<file path="src/rtl/pc_sequencer.sv">
// pc_sequencer: multi-cycle fetch/decode/execute/mem/writeback sequencer owning the PC and commit strobes
module pc_sequencer #(
    parameter logic [31:0] RESET_PC    = 32'h0000_0000,
    parameter int          CNT_WIDTH   = 32,
    parameter int          MEM_TIMEOUT = 15
) (
    input  logic                 clk,
    input  logic                 reset,
    input  logic                 run,
    input  logic                 halt_req,
    input  logic                 branch,
    input  logic                 jump,
    input  logic                 branch_taken,
    input  logic                 mem_read_req,
    input  logic                 mem_write_req,
    input  logic                 reg_write_req,
    input  logic [31:0]          imm,
    input  logic                 mem_ready,
    output logic [31:0]          pc_out,
    output logic                 ir_en,
    output logic                 mem_read,
    output logic                 mem_write,
    output logic                 reg_write,
    output logic                 retired,
    output logic [CNT_WIDTH-1:0] instr_count,
    output logic [2:0]           state,
    output logic                 err
);
    typedef enum logic [2:0] {
        IDLE    = 3'd0,
        FETCH   = 3'd1,
        DECODE  = 3'd2,
        EXECUTE = 3'd3,
        MEM     = 3'd4,
        WB      = 3'd5,
        ERROR   = 3'd7
    } state_t;

    localparam int TW = $clog2(MEM_TIMEOUT + 1);

    state_t        cur, nxt;
    logic [TW-1:0] tcnt;
    logic          take_q, take_c, take_now;
    logic [31:0]   target_q, target_c, target_now;
    logic          commit;

    assign take_c     = jump | (branch & branch_taken);
    assign target_c   = pc_out + imm;
    assign take_now   = (cur == EXECUTE) ? take_c : take_q;
    assign target_now = (cur == EXECUTE) ? target_c : target_q;

    always_comb begin
        nxt    = cur;
        commit = 1'b0;
        case (cur)
            IDLE:    nxt = (run && !halt_req) ? FETCH : IDLE;
            FETCH:   nxt = DECODE;
            DECODE:  nxt = EXECUTE;
            EXECUTE: begin
                if ((take_c && target_c[1:0] != 2'b00) || (mem_read_req && mem_write_req))
                    nxt = ERROR;
                else if (mem_read_req || mem_write_req)
                    nxt = MEM;
                else if (reg_write_req)
                    nxt = WB;
                else
                    commit = 1'b1;
            end
            MEM: begin
                if (mem_ready) begin
                    if (mem_read_req && reg_write_req)
                        nxt = WB;
                    else
                        commit = 1'b1;
                end else if (tcnt == TW'(MEM_TIMEOUT - 1)) begin
                    nxt = ERROR;
                end
            end
            WB:      commit = 1'b1;
            ERROR:   nxt = ERROR;
            default: nxt = ERROR;
        endcase
        if (commit)
            nxt = halt_req ? IDLE : FETCH;
    end

    always_ff @(posedge clk) begin
        if (reset) begin
            cur         <= IDLE;
            pc_out      <= RESET_PC;
            instr_count <= '0;
            tcnt        <= '0;
            take_q      <= 1'b0;
            target_q    <= '0;
        end else begin
            cur <= nxt;
            if (cur == EXECUTE) begin
                take_q   <= take_c;
                target_q <= target_c;
                tcnt     <= '0;
            end else if (cur == MEM && !mem_ready) begin
                tcnt <= tcnt + TW'(1);
            end
            if (commit) begin
                pc_out      <= take_now ? target_now : pc_out + 32'd4;
                instr_count <= instr_count + CNT_WIDTH'(1);
            end
        end
    end

    assign state     = cur;
    assign ir_en     = cur == FETCH;
    assign mem_read  = (cur == MEM) && mem_read_req;
    assign mem_write = (cur == MEM) && mem_write_req;
    assign reg_write = cur == WB;
    assign retired   = commit;
    assign err       = cur == ERROR;
endmodule

</file>
<file path="config.mk">
export PLATFORM = asap7
export DESIGN_NAME = pc_sequencer
export DESIGN_NICKNAME = d
export VERILOG_FILES = /design/src/rtl/pc_sequencer.sv
export SDC_FILE = /design/constraint.sdc
export NUM_CORES = 1
export LEC_CHECK = 0
export ABC_CLOCK_PERIOD_IN_PS = 1310
export BUFFER_PORTS_ARGS = -buffer_cell BUFx2_ASAP7_75t_R
export CAP_MARGIN = 10
export CORE_ASPECT_RATIO = 0.75
export CORE_MARGIN = 2
export CORE_UTILIZATION = 50
export CORNER = TC
export CTS_BUF_LIST = BUFx8_ASAP7_75t_R
export DETAILED_ROUTE_END_ITERATION = 10
export GPL_TIMING_DRIVEN = 0
export HOLD_SLACK_MARGIN = 15.0
export PLACE_DENSITY = 0.72
export SYNTH_ARGS = -nofsm -noshare
export SYNTH_HDL_FRONTEND = slang
export SYNTH_SLANG_ARGS = --single-unit
export TNS_END_PERCENT = 5
</file>
<file path="constraint.sdc">
# times in ps, capacitances in fF
create_clock -name clk -period 1310 [get_ports clk]
set_clock_uncertainty 5 [all_clocks]
set_input_delay 262 -clock clk [delete_from_list [all_inputs] [get_ports clk]]
set_output_delay 262 -clock clk [all_outputs]
set_load 2 [all_outputs]
</file>
<file path="asap7_excerpts/config.mk">
# From asap7/config.mk (excerpt)
# The design's config.mk overrides what is set with ?=.
export DONT_USE_CELLS          = *x1p*_ASAP7* *xp*_ASAP7*
export DONT_USE_CELLS          += SDF* ICG*
export MIN_ROUTING_LAYER       ?= M2
export MIN_CLK_ROUTING_LAYER   ?= M4
export MAX_ROUTING_LAYER       ?= M7
</file>
<file path="asap7_excerpts/tech.lef">
# From asap7/lef/asap7_tech_1x_201209.lef (excerpt)
LAYER M1
  TYPE ROUTING ;
  DIRECTION VERTICAL ;
  PITCH 0.036 ;
  WIDTH 0.018 ;
END M1
LAYER M2
  TYPE ROUTING ;
  DIRECTION HORIZONTAL ;
  WIDTH 0.018 ;
  PITCH 0.045 0.036 ;
END M2
LAYER M3
  TYPE ROUTING ;
  DIRECTION VERTICAL ;
  PITCH 0.036 ;
  WIDTH 0.018 ;
END M3
LAYER M4
  TYPE ROUTING ;
  DIRECTION HORIZONTAL ;
  PITCH 0.048 ;
  WIDTH 0.024 ;
END M4
LAYER M5
  TYPE ROUTING ;
  DIRECTION VERTICAL ;
  PITCH 0.048 ;
  WIDTH 0.024 ;
END M5
LAYER M6
  TYPE ROUTING ;
  DIRECTION HORIZONTAL ;
  PITCH 0.064 ;
  WIDTH 0.032 ;
END M6
LAYER M7
  TYPE ROUTING ;
  DIRECTION VERTICAL ;
  PITCH 0.064 ;
  WIDTH 0.032 ;
  TYPE ROUTING ;
  DIRECTION VERTICAL ;
END M7
# From asap7/lef/asap7sc7p5t_28_R_1x_220121a.lef (excerpt)
SITE asap7sc7p5t
  CLASS CORE ;
  SIZE 0.054 BY 0.270 ;
END asap7sc7p5t
</file>
<file path="asap7_excerpts/setRC.tcl">
# From asap7/setRC.tcl (excerpt)
# kohm/um and fF/um, for estimates until the routed wires are extracted.
set_layer_rc -layer M2 -resistance 4.62311E-02 -capacitance 1.84542E-01
set_layer_rc -layer M3 -resistance 3.63251E-02 -capacitance 1.53955E-01
set_layer_rc -layer M4 -resistance 2.03083E-02 -capacitance 1.89434E-01
set_layer_rc -layer M5 -resistance 1.93005E-02 -capacitance 1.71593E-01
set_layer_rc -layer M6 -resistance 1.18619E-02 -capacitance 1.76146E-01
set_layer_rc -layer M7 -resistance 1.25311E-02 -capacitance 1.47030E-01
set_wire_rc -signal -resistance 3.23151E-02 -capacitance 1.73323E-01
set_wire_rc -clock -resistance 5.13971E-02 -capacitance 1.44549E-01
</file>
<file path="asap7_excerpts/cells.lib">
/* Parts of the Liberty data used for synthesis and timing (excerpt, values as in the source).
   Cells: for some kinds of gate, the type with the most instances after synthesis of run 1. It also
   covers part of the worst setup path after synthesis of run 1. Delay tables are given for some
   arcs of that path, cut to the rows and columns near its slews and loads. Of an arc's conditions,
   only those that set its delay on the path are kept. Further tables are examples, with their first
   few index points only. All files have the units and conditions of the first. Other cells,
   attributes and tables are omitted. */
/* asap7/lib/NLDM/asap7sc7p5t_AO_RVT_TT_nldm_211120.lib.gz */
library (asap7sc7p5t_AO_RVT_TT_nldm_211120) {
  delay_model : table_lookup;
  capacitive_load_unit (1,ff);
  leakage_power_unit : "1pW";
  time_unit : "1ps";
  voltage_unit : "1V";
  nom_temperature : 25;
  nom_voltage : 0.7;
  operating_conditions (PVT_0P7V_25C) {
    process : 1;
    temperature : 25;
    voltage : 0.7;
  }
  lu_table_template (delay_template_7x7_x1) {
    variable_1 : input_net_transition;
    variable_2 : total_output_net_capacitance;
  }
  cell (AO21x1_ASAP7_75t_R) {
    area : 0.08748;
    leakage_power () {
      value : 121.333;
    }
    pin (Y) {
      direction : output;
      function : "(A1 * A2) + (B)";
    }
    pin (A1) {
      direction : input;
      capacitance : 0.556025;
    }
    pin (A2) {
      direction : input;
      capacitance : 0.57002;
    }
    pin (B) {
      direction : input;
      capacitance : 0.570737;
    }
  }
  cell (AOI22x1_ASAP7_75t_R) {
    area : 0.1458;
    pin (Y) {
      direction : output;
      function : "(!A1 * !B1) + (!A1 * !B2) + (!A2 * !B1) + (!A2 * !B2)";
      timing () {
        related_pin : "B1";
        timing_sense : negative_unate;
        timing_type : combinational;
        when : "(!A1 * A2 * B2)";
        cell_rise (delay_template_7x7_x1) {
          index_1 ("10, 20, 40");
          index_2 ("1.44, 2.88, 5.76, 11.52");
          values ( \
            "16.807, 22.4304, 33.6163, 55.8895", \
            "19.5234, 25.144, 36.3666, 58.6701", \
            "24.1448, 30.409, 41.6455, 64.0026" \
          );
        }
      }
    }
    pin (A1) {
      direction : input;
      capacitance : 1.07125;
    }
    pin (A2) {
      direction : input;
      capacitance : 1.20547;
    }
    pin (B1) {
      direction : input;
      capacitance : 0.977455;
    }
    pin (B2) {
      direction : input;
      capacitance : 1.12135;
    }
  }
}
/* asap7/lib/NLDM/asap7sc7p5t_INVBUF_RVT_TT_nldm_220122.lib.gz */
library (asap7sc7p5t_INVBUF_RVT_TT_nldm_211120) {
  lu_table_template (delay_template_7x7_x1) {
    variable_1 : input_net_transition;
    variable_2 : total_output_net_capacitance;
  }
  cell (BUFx2_ASAP7_75t_R) {
    area : 0.0729;
    pin (Y) {
      direction : output;
      function : "A";
      timing () {
        related_pin : "A";
        timing_sense : positive_unate;
        timing_type : combinational;
        cell_fall (delay_template_7x7_x1) {
          index_1 ("40, 80");
          index_2 ("5.76, 11.52, 23.04");
          values ( \
            "38.7057, 48.4234, 67.1997", \
            "48.1008, 57.9234, 76.8625" \
          );
        }
      }
    }
    pin (A) {
      direction : input;
      capacitance : 0.534279;
    }
  }
  cell (INVx1_ASAP7_75t_R) {
    area : 0.04374;
    leakage_power () {
      value : 51.1588;
    }
    pin (Y) {
      direction : output;
      function : "!A";
      timing () {
        related_pin : "A";
        timing_sense : negative_unate;
        timing_type : combinational;
        cell_fall (delay_template_7x7_x1) {
          index_1 ("40, 80, 160");
          index_2 ("2.88, 5.76");
          values ( \
            "24.5832, 35.049", \
            "33.1966, 47.1425", \
            "44.3655, 63.7283" \
          );
        }
      }
    }
    pin (A) {
      direction : input;
      capacitance : 0.619928;
    }
  }
}
/* asap7/lib/NLDM/asap7sc7p5t_SEQ_RVT_TT_nldm_220123.lib */
library (asap7sc7p5t_SEQ_RVT_TT_nldm_220123) {
  power_lut_template (passive_power_template_7x1) {
    variable_1 : input_transition_time;
  }
  cell (DFFHQNx1_ASAP7_75t_R) {
    area : 0.2916;
    leakage_power () {
      value : 229.737;
    }
    pin (QN) {
      direction : output;
      function : "IQN";
    }
    pin (CLK) {
      direction : input;
      capacitance : 0.474736;
      internal_power () {
        when : "(!D * !QN)";
        fall_power (passive_power_template_7x1) {
          index_1 ("5, 10, 20");
          values ( \
            "0.573837, 0.570405, 0.564506" \
          );
        }
      }
    }
    pin (D) {
      direction : input;
      capacitance : 0.558822;
    }
    ff (IQN,IQNN) {
      clocked_on : "CLK";
      next_state : "!D";
    }
  }
}
/* asap7/lib/NLDM/asap7sc7p5t_SIMPLE_RVT_TT_nldm_211120.lib.gz */
library (asap7sc7p5t_SIMPLE_RVT_TT_nldm_211120) {
  lu_table_template (delay_template_7x7_x1) {
    variable_1 : input_net_transition;
    variable_2 : total_output_net_capacitance;
  }
  power_lut_template (power_template_7x7_x1) {
    variable_1 : input_transition_time;
    variable_2 : total_output_net_capacitance;
  }
  cell (AND2x2_ASAP7_75t_R) {
    area : 0.08748;
    leakage_power () {
      value : 149.786;
    }
    pin (Y) {
      direction : output;
      function : "(A * B)";
      timing () {
        related_pin : "B";
        timing_sense : positive_unate;
        timing_type : combinational;
        cell_fall (delay_template_7x7_x1) {
          index_1 ("5, 10, 20");
          index_2 ("1.44, 2.88, 5.76");
          values ( \
            "19.0076, 22.1021, 27.4", \
            "20.6979, 23.8095, 29.1045", \
            "24.3725, 27.4639, 32.7735" \
          );
        }
      }
    }
    pin (A) {
      direction : input;
      capacitance : 0.483326;
    }
    pin (B) {
      direction : input;
      capacitance : 0.526322;
    }
  }
  cell (FAx1_ASAP7_75t_R) {
    area : 0.20412;
    pin (CON) {
      direction : output;
      function : "(!A * !B) + (!A * !CI) + (!B * !CI)";
      timing () {
        related_pin : "CI";
        timing_sense : negative_unate;
        timing_type : combinational;
        when : "(!A * B)";
        cell_rise (delay_template_7x7_x1) {
          index_1 ("10, 20");
          index_2 ("1.44, 2.88");
          values ( \
            "25.8776, 37.3081", \
            "28.9828, 40.3977" \
          );
        }
      }
    }
    pin (SN) {
      direction : output;
      function : "(A * B * !CI) + (A * !B * CI) + (!A * B * CI) + (!A * !B * !CI)";
      timing () {
        related_pin : "CON";
        timing_sense : negative_unate;
        timing_type : combinational_fall;
        when : "(A * B * !CI)";
        cell_fall (delay_template_7x7_x1) {
          index_1 ("40, 80, 160");
          index_2 ("0.72, 1.44");
          values ( \
            "18.2866, 23.1746", \
            "23.8213, 30.5483", \
            "30.8099, 39.9598" \
          );
        }
      }
    }
    pin (A) {
      direction : input;
      capacitance : 1.82696;
    }
    pin (B) {
      direction : input;
      capacitance : 1.99671;
    }
    pin (CI) {
      direction : input;
      capacitance : 1.49446;
    }
  }
  cell (XNOR2x2_ASAP7_75t_R) {
    area : 0.16038;
    leakage_power () {
      value : 236.537;
    }
    pin (Y) {
      direction : output;
      function : "(A * B) + (!A * !B)";
      internal_power () {
        related_pin : "B";
        when : "!A";
        rise_power (power_template_7x7_x1) {
          index_1 ("5, 10");
          index_2 ("1.44, 2.88");
          values ( \
            "0.489691, 0.497529", \
            "0.485732, 0.493245" \
          );
        }
      }
    }
    pin (A) {
      direction : input;
      capacitance : 0.972655;
    }
    pin (B) {
      direction : input;
      capacitance : 0.940348;
    }
  }
}
</file>
[Word-level counts from Yosys, hierarchy flattened]
Index checks and enable logic that the tools add are counted.
Storage, ports and cells
  register bits after elaboration: 104
  bits in latches: 0
  memory bits (writable): 0
  memory bits (read-only): 0
  bits of input ports: 43
  output and inout bits: 73
  memories kept: 0
Operators by class
  add/subtract/negate cells: 4
  $mul: 0
  divide/modulo/power cells: 0
  $lt $le $gt $ge: 0
  equal/unequal tests: 11
  shift operators: 0
  mux-type cells: 19
  bitwise operators: 2
  reduce and logical (&&, ||, !) cells: 15
Operators by type and width (number)
  $mux W32: 2
  $add A32 B1 Y32 const B: 1
  $add A32 B3 Y32 const B: 1
  $add A32 B32 Y32: 1
  $mux W3: 7
  $pmux W3 S6: 1
  $eq A3 B3 Y1 const B: 3
  $mux W1: 8
  $ne A4 B4 Y1 const B: 2
  $logic_and A1 B1 Y1: 7
  $eq A3 B2 Y1 const B: 2
  $ne A5 B5 Y1 const B: 1
  $add A4 B1 Y4 const B: 1
  $eq A4 B4 Y1 const B: 1
  $reduce_and A4 Y1: 1
  $eq A3 B1 Y1 const B: 1
  $logic_not A3 Y1: 1
  $pmux W1 S3: 1
  $logic_not A1 Y1: 2
  $logic_or A1 B1 Y1: 2
  $ne A2 B1 Y1 const B: 1
  $reduce_bool A2 Y1: 1
  $reduce_or A2 Y1: 1
  $and A1 B1 Y1: 1
  $or A1 B1 Y1: 1

[Longest topological paths before layout]
Gate-level depths: netlist of run 1.
  depth after elaboration: 8
  gate-level depth with buffers: 12

[Worst setup path before layout of run 1]
Ideal clock, no wire load.
  path kind: input to output
  start: in imm[0]
  end: out retired
  data arrival time: 486.4 ps
  required time: 1043.0 ps
  setup slack: 556.6 ps
  cell stages on the path: 6
  path buffers: 1
  cell sequence: AND2x2 FAx1 AO21x1 AOI22x1 INVx1 BUFx2
Between the ends
  longest elaborated chain between the ends: 6
RTL lines
  from (decl): RTL line 17  | input logic [31:0] imm,
  $add A32 B32 Y32: RTL line 48  | assign target_c = pc_out + imm;
  $reduce_bool A2 Y1: RTL line 60  | if ((take_c && target_c[1:0] != 2'b00) || (mem_read_req && mem_write_req))
  $logic_and A1 B1 Y1: RTL line 60
  $logic_or A1 B1 Y1: RTL line 60
  $mux W1: RTL line 60
  $pmux W1 S3: RTL line 55  | case (cur)
  to (decl): RTL line 24  | output logic retired,
Every way passes these cells.

[Worst setup path in the final report of run 1]
Same ends and word-level chain as after synthesis.

[Use of the excerpt's cells after synthesis of run 1]
Instances and area
  DFFHQNx1: number 104, area of all instances 30.326 um^2
  INVx1: number 93, area of all instances 4.068 um^2
  AND2x2: number 79, area of all instances 6.911 um^2
  XNOR2x2: number 63, area of all instances 10.104 um^2
  AO21x1: number 61, area of all instances 5.336 um^2
  BUFx2: number 45, area of all instances 3.280 um^2
  AOI22x1: number 2, area of all instances 0.292 um^2
  FAx1: number 1, area of all instances 0.204 um^2
  other types (35): number 463, area of all instances 50.505 um^2
  all cells: number 911, area of all instances 111.027 um^2

[Cell delays on the worst setup path before layout of run 1]
Ideal clock, no wire load.
Launch
  path kind: input to output
  arrival at the input port: 262.0 ps
Arc by arc
  AND2x2: timing arc B->Y, transitions fall->fall, input slew 0.0 ps, load capacitance 1.49 fF, arc delay 17.4 ps
  FAx1: timing arc CI->CON, transitions fall->rise, input slew 10.9 ps, load capacitance 2.09 fF, arc delay 31.3 ps
  FAx1: timing arc CON->SN, transitions rise->fall, input slew 58.6 ps, load capacitance 1.17 fF, arc delay 24.4 ps
  AO21x1: timing arc A1->Y, transitions fall->fall, input slew 36.1 ps, load capacitance 1.52 fF, arc delay 32.3 ps
  AOI22x1: timing arc B1->Y, transitions fall->rise, input slew 15.6 ps, load capacitance 5.56 fF, arc delay 34.4 ps
  INVx1: timing arc A->Y, transitions rise->fall, input slew 57.5 ps, load capacitance 5.73 fF, arc delay 40.2 ps
  BUFx2: timing arc A->Y, transitions fall->fall, input slew 48.9 ps, load capacitance 7.89 fF, arc delay 44.4 ps
At the end point
  data arrival time: 486.4 ps
  required time: 1043.0 ps
  setup slack: 556.6 ps

==> flow_metrics.tcl, run 1 <==
set metrics [dict create \
    status "finished clean" \
    mappedNetlistNets 955 \
    p_seq_share_pct 53.4 \
    synth_top_cell_area_share_pct 27.3 \
    seq_area_frac_synth_pct 27.3 \
    switching_power_uw 46.7 \
    synth-simple-area-share_pct 28.7 \
    grt_max_degree 17 \
    fp-row-count 47 \
    drtIter0Drc 212 \
    rr_startpoint "pc_out[0]$_SDFFE_PP0P_" \
    combPwrFrac_pct 14.0 \
    antenna_cells 0 \
    min_from "target_q[18]$_SDFF_PP0_" \
    hold_depth 2 \
    required_ps 1043 \
    syn_inst 911 \
    die_w_um 21.2 \
    cts_tree "built" \
    cts.path.max_buffers 2 \
    clk_latency_ps 57 \
    cts_resized 0 \
    max_freq_ghz 1.16 \
    finalCritPeriodShare_pct 66.0 \
    grt_pass1_wl_um 4260 \
    die-area_um2 358 \
    final.setup.tns_ps 0 \
    power_density_mw_per_mm2 1430 \
    remaining_drc_errors 0 \
    worstPathArrival_ps 597 \
    drv_slew 0 \
    grt_pass1_vias 7754 \
    crit_type "input port to primary output" \
    maxSlewHeadroom_pct 63.9 \
    final_util_pct 57.2 \
    async_flop_share_pct 0 \
    stdcell_area_um2 124 \
    reg2reg_to "instr_count[31]$_SDFFE_PP0P_" \
    synth_xor_area_share_pct 11.4 \
    syn_area_um2 111 \
    cts.clk_slew.worst_paths_ps 20 \
    yosys_warnings 1 \
    avgSynthCellArea_um2 0.122 \
    finalHoldViolCount 0 \
    synthTopCellsByArea "DFFHQNx1 27%, XNOR2x2 9.1%, AND2x2 6.2%" \
    max_cap_viol_count 0 \
    via_per_inst 7.87 \
    dr.pass1.iters 4 \
    synthAdderAreaFrac_pct 2.31 \
    vias 8936 \
    area_growth_pct 11.8 \
    hold_end "target_q[18]$_SDFF_PP0_" \
    routedWlPerCell_um 2.46 \
    fillers 1251 \
    yosysMostFrequentCell "DFFHQNx1" \
    gp_congestion 0.583 \
    hpwl_um 2190 \
    cts-root-buf "BUFx8" \
    p_sw_share_pct 26.2 \
    final-setup-viol-count 0 \
    ir_drop_mv 0.648 \
    start_util_pct 51.1 \
    drive_above_1_share_pct 44.6 \
    synth_commonest_cells "104 x DFFHQNx1, 93 x INVx1, 79 x AND2x2" \
    htreeDepth 3 \
    p_clk_share_pct 32.6 \
    synth_compound_area_share_pct 22.9 \
    fin_hold_ws_ps 61.9 \
    p_int_uw 131 \
    core_um2 217 \
    die_h_um 16.9 \
    cts_buffers 9 \
    grt-ovfl-total 0 \
    ys_seq_elements 104 \
    grt_usage_pct 9.31 \
    fin_cells 1136 \
    synth_largest_area_cell "DFFHQNx1" \
    ios 116 \
    postCtsSetupRepairBufs 0 \
    dp.cells 1120 \
    cp_max_fo 10 \
    final.min_clock_period_ps 864 \
    port_buffers 115 \
    ctsHoldBuffers 0 \
    layout.nets 1081 \
    rrSetupSlack_ps 753 \
    place_area_um2 122 \
    worstHoldPathType "flop to flop" \
    leakagePower_nw 127 \
    yosysUniqueCellTypes 43 \
    wl_um 2800 \
    setup.worst_path.end_class "primary output" \
    cts.sinks 104 \
    rsz0062_at_grt "no" \
    worst_slew_pin_slew_ps 115 \
    startpoint_type "input port" \
    synth_comb_area_leader "simple AND/OR/NAND/NOR gates" \
    reg2regPathDepth 12 \
    synth_flop_cell "DFFHQNx1" \
    ant_nets 0 \
]
==> stage by stage <==
stage	setup WS, ps	power [mW]
2_1_floorplan	557	0.117
5_1_grt	427	0.182
6_report	446	0.178
3_5_place_dp	443	0.124
4_1_cts	443	0.179
3_3_place_gp	442	0.124
==> worst max-delay path: stages <==
cell,delay (ps)
BUFx2,21
AND2x2,24
FAx1,58
AO21x1,34
AOI22x1,48
INVx1,59
BUFx2,55
BUFx2,33
==> cells by family (layout without fill, tap and decap cells) <==
group,Yosys count,after routing
simple gates,348,348
buf+inv,147,278
flops,104,104
compound gates,214,214
xor+xnor,79,79
fa+ha+maj,19,19
==> sequential cells by signal, indices dropped and copies added (netlist names) <==
name,count
instr_count,32
pc_out,32
target_q,32
tcnt,4
state,3
take_q,1
==> final cells by class <==
type | instances | area (µm²) | area share [%]
clock inverters | 7 | 0.452 | 0.364
multi-input cells | 660 | 72.5 | 58.4
inverters | 96 | 4.27 | 3.44
clock buffers | 9 | 1.57 | 1.27
well taps | 94 | 2.74 | 2.21
flip-flops and latches | 104 | 30.3 | 24.4
plain buffers | 51 | 3.89 | 3.13
repair buffers | 115 | 8.38 | 6.75
==> power groups by stage <==
stage | logic (mW) | clock network, mW | registers [mW]
6_report | 0.0250 | 0.0580 | 0.0952
5_1_grt | 0.0261 | 0.0613 | 0.0950
4_1_cts | 0.0249 | 0.0586 | 0.0953
3_5_place_dp | 0.0248 | 0 | 0.0989
3_3_place_gp | 0.0247 | 0 | 0.0989
2_1_floorplan | 0.0179 | 0 | 0.0989
==> how the worst max path moves through the flow <==
stage | startpoint | to | slack [ps] | depth (start not counted)
global route | imm[0] | retired | 427 | 8
floorplan | imm[0] | retired | 557 | 6
detailed placement | imm[0] | retired | 443 | 8
finish | imm[0] | retired | 446 | 8
CTS | imm[0] | retired | 443 | 8
global placement | imm[0] | retired | 442 | 8
==> cells in the final DEF, fill, tap and decap left out, drive strengths merged <==
master	instances
AND2	79
AND3	63
AND4	7
AND5	1
AO21	61
AO211	3
AO22	4
AO221	10
AO31	3
AO32	11
AO33	1
AOI21	14
AOI211	15
AOI22	2
AOI221	3
BUF	175
DFFHQN	104
FA	1
INV	103
MAJ	18
NAND2	48
NAND3	4
NOR2	22
NOR3	5
OA21	26
OA211	35
OA22	5
OA222	1
OA31	1
OAI21	18
OAI22	1
OR2	30
OR3	55
OR4	26
OR5	8
XNOR2	65
XOR2	14
==> metal layers <==
layer | global-route usage [%] | share of wire (%) | routed length, µm | up-vias
M6 | 0 | 0 | 0 | 0
M7 | 0.0320 | 0 | 0 | -
M2 | 23.9 | 41 | 1160 | 4793
M3 | 16.2 | 42 | 1170 | 643
M5 | 2.01 | 2.8 | 79 | 0
M1 | - | - | - | 3411
M4 | 3.18 | 14 | 390 | 89
(Power assumes the default switching activity.)
==> run 2, diff against run 1 <==
ABC_AREA = 1   (was not set)
ABC_CLOCK_PERIOD_IN_PS = 790   (was 1310)
PLACE_DENSITY = 0.74   (was 0.72)
clock period = 790 ps   (was 1310 ps; I/O delays follow)
==> flow_metrics.tcl, run 2 <==
set metrics [dict create \
    layout.nets 1400 \
    synthTopCellsByArea "DFFHQNx1 22%, NOR2x1 11%, OAI21x1 9.4%" \
    max_cap_viol_count 0 \
    vias 10800 \
    reg_top3 "instr_count x32, pc_out x32, target_q x32" \
    final.setup.tns_ps 0 \
    m2_length_um 1370 \
    dp.cells 1449 \
    area_growth_pct 10.2 \
    via_per_inst 7.35 \
    max_stage_delay_ps 63 \
    leakagePower_nw 142 \
    die_w_um 23.0 \
    final-setup-viol-count 0 \
    synth_flop_cell "DFFHQNx1" \
    routedWlPerCell_um 2.33 \
    gp_congestion 0.613 \
    drive_above_1_share_pct 27.6 \
    cp_max_fo 10 \
    wl_um 3410 \
    cts_resized 0 \
    cts_buffers 9 \
    async_flop_share_pct 0 \
    power_density_mw_per_mm2 2280 \
    worst_slew_pin_slew_ps 124 \
    grt_max_degree 19 \
    dr.pass1.iters 4 \
    crit_type "input port to primary output" \
    fp-row-count 52 \
    finalCritPeriodShare_pct 80.0 \
    die_h_um 18.3 \
    antenna_cells 0 \
    ir_drop_mv 1.40 \
    yosysUniqueCellTypes 37 \
    power_uw 341 \
    syn_inst 1231 \
    max_freq_ghz 1.58 \
    cts.clk_slew.worst_paths_ps 22 \
    combPwrFrac_pct 21.7 \
    start_util_pct 51.1 \
    ios 116 \
    finalHoldViolCount 0 \
    rsz0062_at_grt "no" \
    yosys_warnings 1 \
    grt_usage_pct 9.55 \
    setup.worst_path.end_class "primary output" \
    drv_slew 0 \
    p_int_uw 233 \
    required_ps 627 \
    status "finished clean" \
    ant_nets 0 \
    cts.path.max_buffers 2 \
    final_common_cell "INVx1" \
    seq_area_frac_synth_pct 22.3 \
    final.min_clock_period_ps 632 \
    grt_pass1_wl_um 5150 \
    yosysMostFrequentCell "INVx1" \
    grt-ovfl-total 0 \
    switching_power_uw 108 \
    avgSynthCellArea_um2 0.110 \
    ctsHoldBuffers 0 \
    core_um2 266 \
    cts-root-buf "BUFx8" \
    drtIter0Drc 185 \
    setup_slack_ps 158 \
    path_cells "BUFx2 > INVx1 > NOR2x1 > FAx1 > INVx1 > OAI21x1 > INVx1 > OAI21x1 > BUFx2 > BUFx2" \
    p_sw_share_pct 31.6 \
    worstPathArrival_ps 469 \
    remaining_drc_errors 0 \
    place_ws_ps 161 \
    maxSlewHeadroom_pct 61.2 \
    p_clk_share_pct 30.8 \
    synth_top_cell_area_share_pct 22.3 \
    hpwl_um 2830 \
    synth_commonest_cells "195 x INVx1, 164 x NOR2x1, 138 x NAND2x1" \
    cts.sinks 104 \
    slowest_stage "BUFx2" \
    layout_common_cells "196 x INVx1, 164 x NOR2x1, 160 x BUFx2" \
    wl_m4_um 431 \
    ys_seq_elements 104 \
    syn_area_um2 136 \
    die-area_um2 421 \
    synth_largest_area_cell "DFFHQNx1" \
    wl_m3_um 1480 \
    clk_latency_ps 60 \
    fin_cells 1465 \
    p_seq_share_pct 47.5 \
    grt_pass1_vias 9648 \
    mappedNetlistNets 1275 \
    startpoint_type "input port" \
    htreeDepth 3 \
    postCtsSetupRepairBufs 0 \
    worstHoldPathType "flop to flop" \
    port_buffers 114 \
    cts_tree "built" \
]
[run 2: cell count changes in the layout (fill, tap and decap cells not counted), sizes merged, moves of 30 or more]
cell,before,now
NAND2,48,138
NOR2,22,167
OAI21,18,109
INV,103,207
XNOR2,65,28
AND2,79,46
OA211,35,5
OR3,55,9
AOI21,14,98
[run 2: final timing paths]
check,from,endpoint,slack (ps),depth (start not counted)
worst max-delay path,imm[0],retired,158,10
worst min-delay path,instr_count[4]$_SDFFE_PP0P_,instr_count[4]$_SDFFE_PP0P_,48,1
worst max register to register,pc_out[0]$_SDFFE_PP0P_,pc_out[20]$_SDFFE_PP0P_,345,11
worst min register to register,instr_count[4]$_SDFFE_PP0P_,instr_count[4]$_SDFFE_PP0P_,48,1
[run 2: stage by stage]
step	area (µm²)	hold slack, ps	utilization [%]
CTS	150	48.7	56.3
global placement	147	48.1	55.3
finish	150	48.5	56.3
global route	150	51.5	56.3
floorplan	136	46.4	-
detailed placement	147	48.0	55.3
[run 2: kinds of logic after synthesis]
family	synth area share, %
AND/OR/NAND/NOR	32.0
AO/OA/AOI/OAI	27.4
buffers and inverters	9.88
flip-flops	22.3
XOR/XNOR	8.14
adder cells (fa/ha/maj)	0.247
[run 2: cell type report]
| class | instances | area [µm²] |
|---|---|---|
| buffer | 56 | 4.51 |
| clock buffer | 9 | 1.57 |
| clock inverter | 7 | 0.889 |
| fill | 1489 | 116 |
| inverter | 201 | 8.92 |
| multi-input combinational | 870 | 92.1 |
| sequential | 104 | 30.3 |
| tap | 104 | 3.03 |
| timing repair buffer | 114 | 8.31 |
[run 2: per-layer routing]
layer,track usage (%),part of all wire (%),up-vias
M1,-,-,4172
M2,23.6,40,5761
M3,17.2,43,708
M4,3.60,13,122
M5,2.29,3.6,4
M6,0,0.029,0
M7,0,0,-
[run 2: worst max-delay path: cells and delay by family]
kind / cells / cell delay [ps]
compound gates: 2 / 71
fa+ha+maj: 1 / 52
buf+inv: 6 / 159
simple gates: 1 / 19
[run 2: power by group through the flow]
stage,Clock (mW),Combinational (mW),Sequential [mW]
after CTS,0.105,0.0737,0.162
after global routing,0.110,0.0769,0.162
final,0.105,0.0741,0.162
after global placement,0,0.0729,0.168
after floorplan,0,0.0580,0.168
after detailed placement,0,0.0734,0.168
==> run 3, diff against run 2 <==
ABC_CLOCK_PERIOD_IN_PS = 637   (was 790)
PLACE_DENSITY = 0.71   (was 0.74)
clock period = 637 ps   (was 790 ps; I/O delays follow)
==> flow_metrics.tcl, run 3 (synthesized netlist as in run 2, its figures left out) <==
set metrics [dict create \
    multiInputGateArea_um2 92.1 \
    core_um2 266 \
    reg_top3 "instr_count x32, pc_out x32, target_q x32" \
    combPwrFrac_pct 21.5 \
    cts_tree "built" \
    layout_common_cells "195 x INVx1, 164 x NOR2x1, 160 x BUFx2" \
    cts_resized 0 \
    finalCritPeriodShare_pct 90.5 \
    min_from "instr_count[4]$_SDFFE_PP0P_" \
    final.min_clock_period_ps 576 \
    grt_pass1_wl_um 5160 \
    hpwl_um 2870 \
    layout.nets 1400 \
    cts-root-buf "BUFx8" \
    crit_type "input port to primary output" \
    final-setup-viol-count 0 \
    final_common_cell "INVx1" \
    hold_end "instr_count[4]$_SDFFE_PP0P_" \
    final.setup.tns_ps 0 \
    cts.clk_slew.worst_paths_ps 21 \
    grt_max_degree 20 \
    cts.path.max_buffers 2 \
    worst_slew_pin_slew_ps 128 \
    port_buffers 114 \
    switching_power_uw 135 \
    postCtsSetupRepairBufs 0 \
    wl_um 3400 \
    antenna_cells 0 \
    leakagePower_nw 142 \
    p_clk_share_pct 31.4 \
    max_freq_ghz 1.74 \
    drv_slew 0 \
    dr.pass1.iters 4 \
    htreeDepth 3 \
    ant_nets 0 \
    m2_length_um 1430 \
    required_ps 505 \
    cp_max_fo 10 \
    remaining_drc_errors 0 \
    cts_buffers 9 \
    power_uw 425 \
    start_util_pct 51.1 \
    reg2regPathDepth 11 \
    wl_m4_um 412 \
    fp-row-count 52 \
    worstHoldPathType "flop to flop" \
    rrSetupSlack_ps 184 \
    rr_startpoint "pc_out[0]$_SDFFE_PP0P_" \
    status "finished clean" \
    p_seq_share_pct 47.1 \
    hold_depth 1 \
    stdcell_area_um2 150 \
    register_area_um2 30.3 \
    place_area_um2 147 \
    ir_drop_mv 1.87 \
    die-area_um2 421 \
    ctsHoldBuffers 0 \
    area_growth_pct 10.1 \
    grt-ovfl-total 0 \
    p_int_uw 290 \
    drive_above_1_share_pct 27.6 \
    wl_m3_um 1470 \
    startpoint_type "input port" \
    reg2reg_to "pc_out[20]$_SDFFE_PP0P_" \
    finalHoldViolCount 0 \
    cts.sinks 104 \
    grt_pass1_vias 9538 \
    maxSlewHeadroom_pct 60.1 \
    power_density_mw_per_mm2 2840 \
    gp_congestion 0.595 \
    vias 10700 \
    clk_latency_ps 59 \
    setup.worst_path.end_class "primary output" \
    max_cap_viol_count 0 \
    die_w_um 23.0 \
    die_h_um 18.3 \
    p_sw_share_pct 31.8 \
    fillers 1535 \
    drtIter0Drc 163 \
    ios 116 \
    via_per_inst 7.30 \
    routedWlPerCell_um 2.32 \
    grt_usage_pct 9.59 \
    rsz0062_at_grt "no" \
    worstPathArrival_ps 444 \
]
-- run 3: cell types whose count changed in the layout (fill, tap and decap cells not counted) --
cell,before,now
INVx8,0,2
INVx6,4,2
CKINVDCx5p33,1,0
INVx1,196,195
INVx2,6,5
INVx3,0,1
INVx4,0,2
-- run 3: how the worst max path moves through the flow --
stage / start / endpoint / slack (ps)
2_1_floorplan: imm[0] / retired / 165
3_3_place_gp: imm[0] / retired / 65
3_5_place_dp: imm[0] / retired / 63
4_1_cts: imm[0] / retired / 62
5_1_grt: imm[0] / retired / 44
6_report: imm[0] / retired / 61
-- run 3: power groups by stage --
stage / Clock (mW) / Sequential (mW) / Combinational, mW
final: 0.134 / 0.200 / 0.0915
after global routing: 0.141 / 0.200 / 0.0953
after CTS: 0.135 / 0.201 / 0.0913
after detailed placement: 0 / 0.209 / 0.0910
after global placement: 0 / 0.209 / 0.0905
after floorplan: 0 / 0.209 / 0.0719
-- run 3: final cells by class --
cell class / count / share of cell area, %
repair buffers: 114 / 5.56
flip-flops and latches: 104 / 20.3
clock buffers: 9 / 1.05
multi-input cells: 870 / 61.6
plain buffers: 56 / 3.01
well taps: 104 / 2.03
inverters: 201 / 5.97
clock inverters: 7 / 0.517
-- run 3: routing by layer --
layer,track usage [%],part of all wire [%],vias up
M2,24.4,42,5753
M4,3.28,12,105
M1,-,-,4172
M5,1.91,2.7,2
M3,17.3,43,665
M7,0,0,-
M6,0,0,0
-- run 3: metrics by stage --
| stage | cells | hold WS (ps) | utilization (%) | setup WS [ps] |
|---|---|---|---|---|
| final | 1465 | 48.8 | 56.2 | 60.7 |
| after floorplan | 1231 | 46.4 | - | 165 |
| after global routing | 1465 | 50.7 | 56.2 | 43.7 |
| after detailed placement | 1449 | 48.1 | 55.3 | 62.7 |
| after global placement | 1449 | 48.3 | 55.3 | 65.3 |
| after CTS | 1465 | 49.0 | 56.2 | 62.4 |
-- run 3: worst max-delay path, stage by stage --
cell	delay, ps
BUFx2	18
INVx1	11
NOR2x1	20
FAx1	53
INVx1	19
OAI21x1	25
INVx1	15
OAI21x1	50
BUFx2	63
BUFx2	35
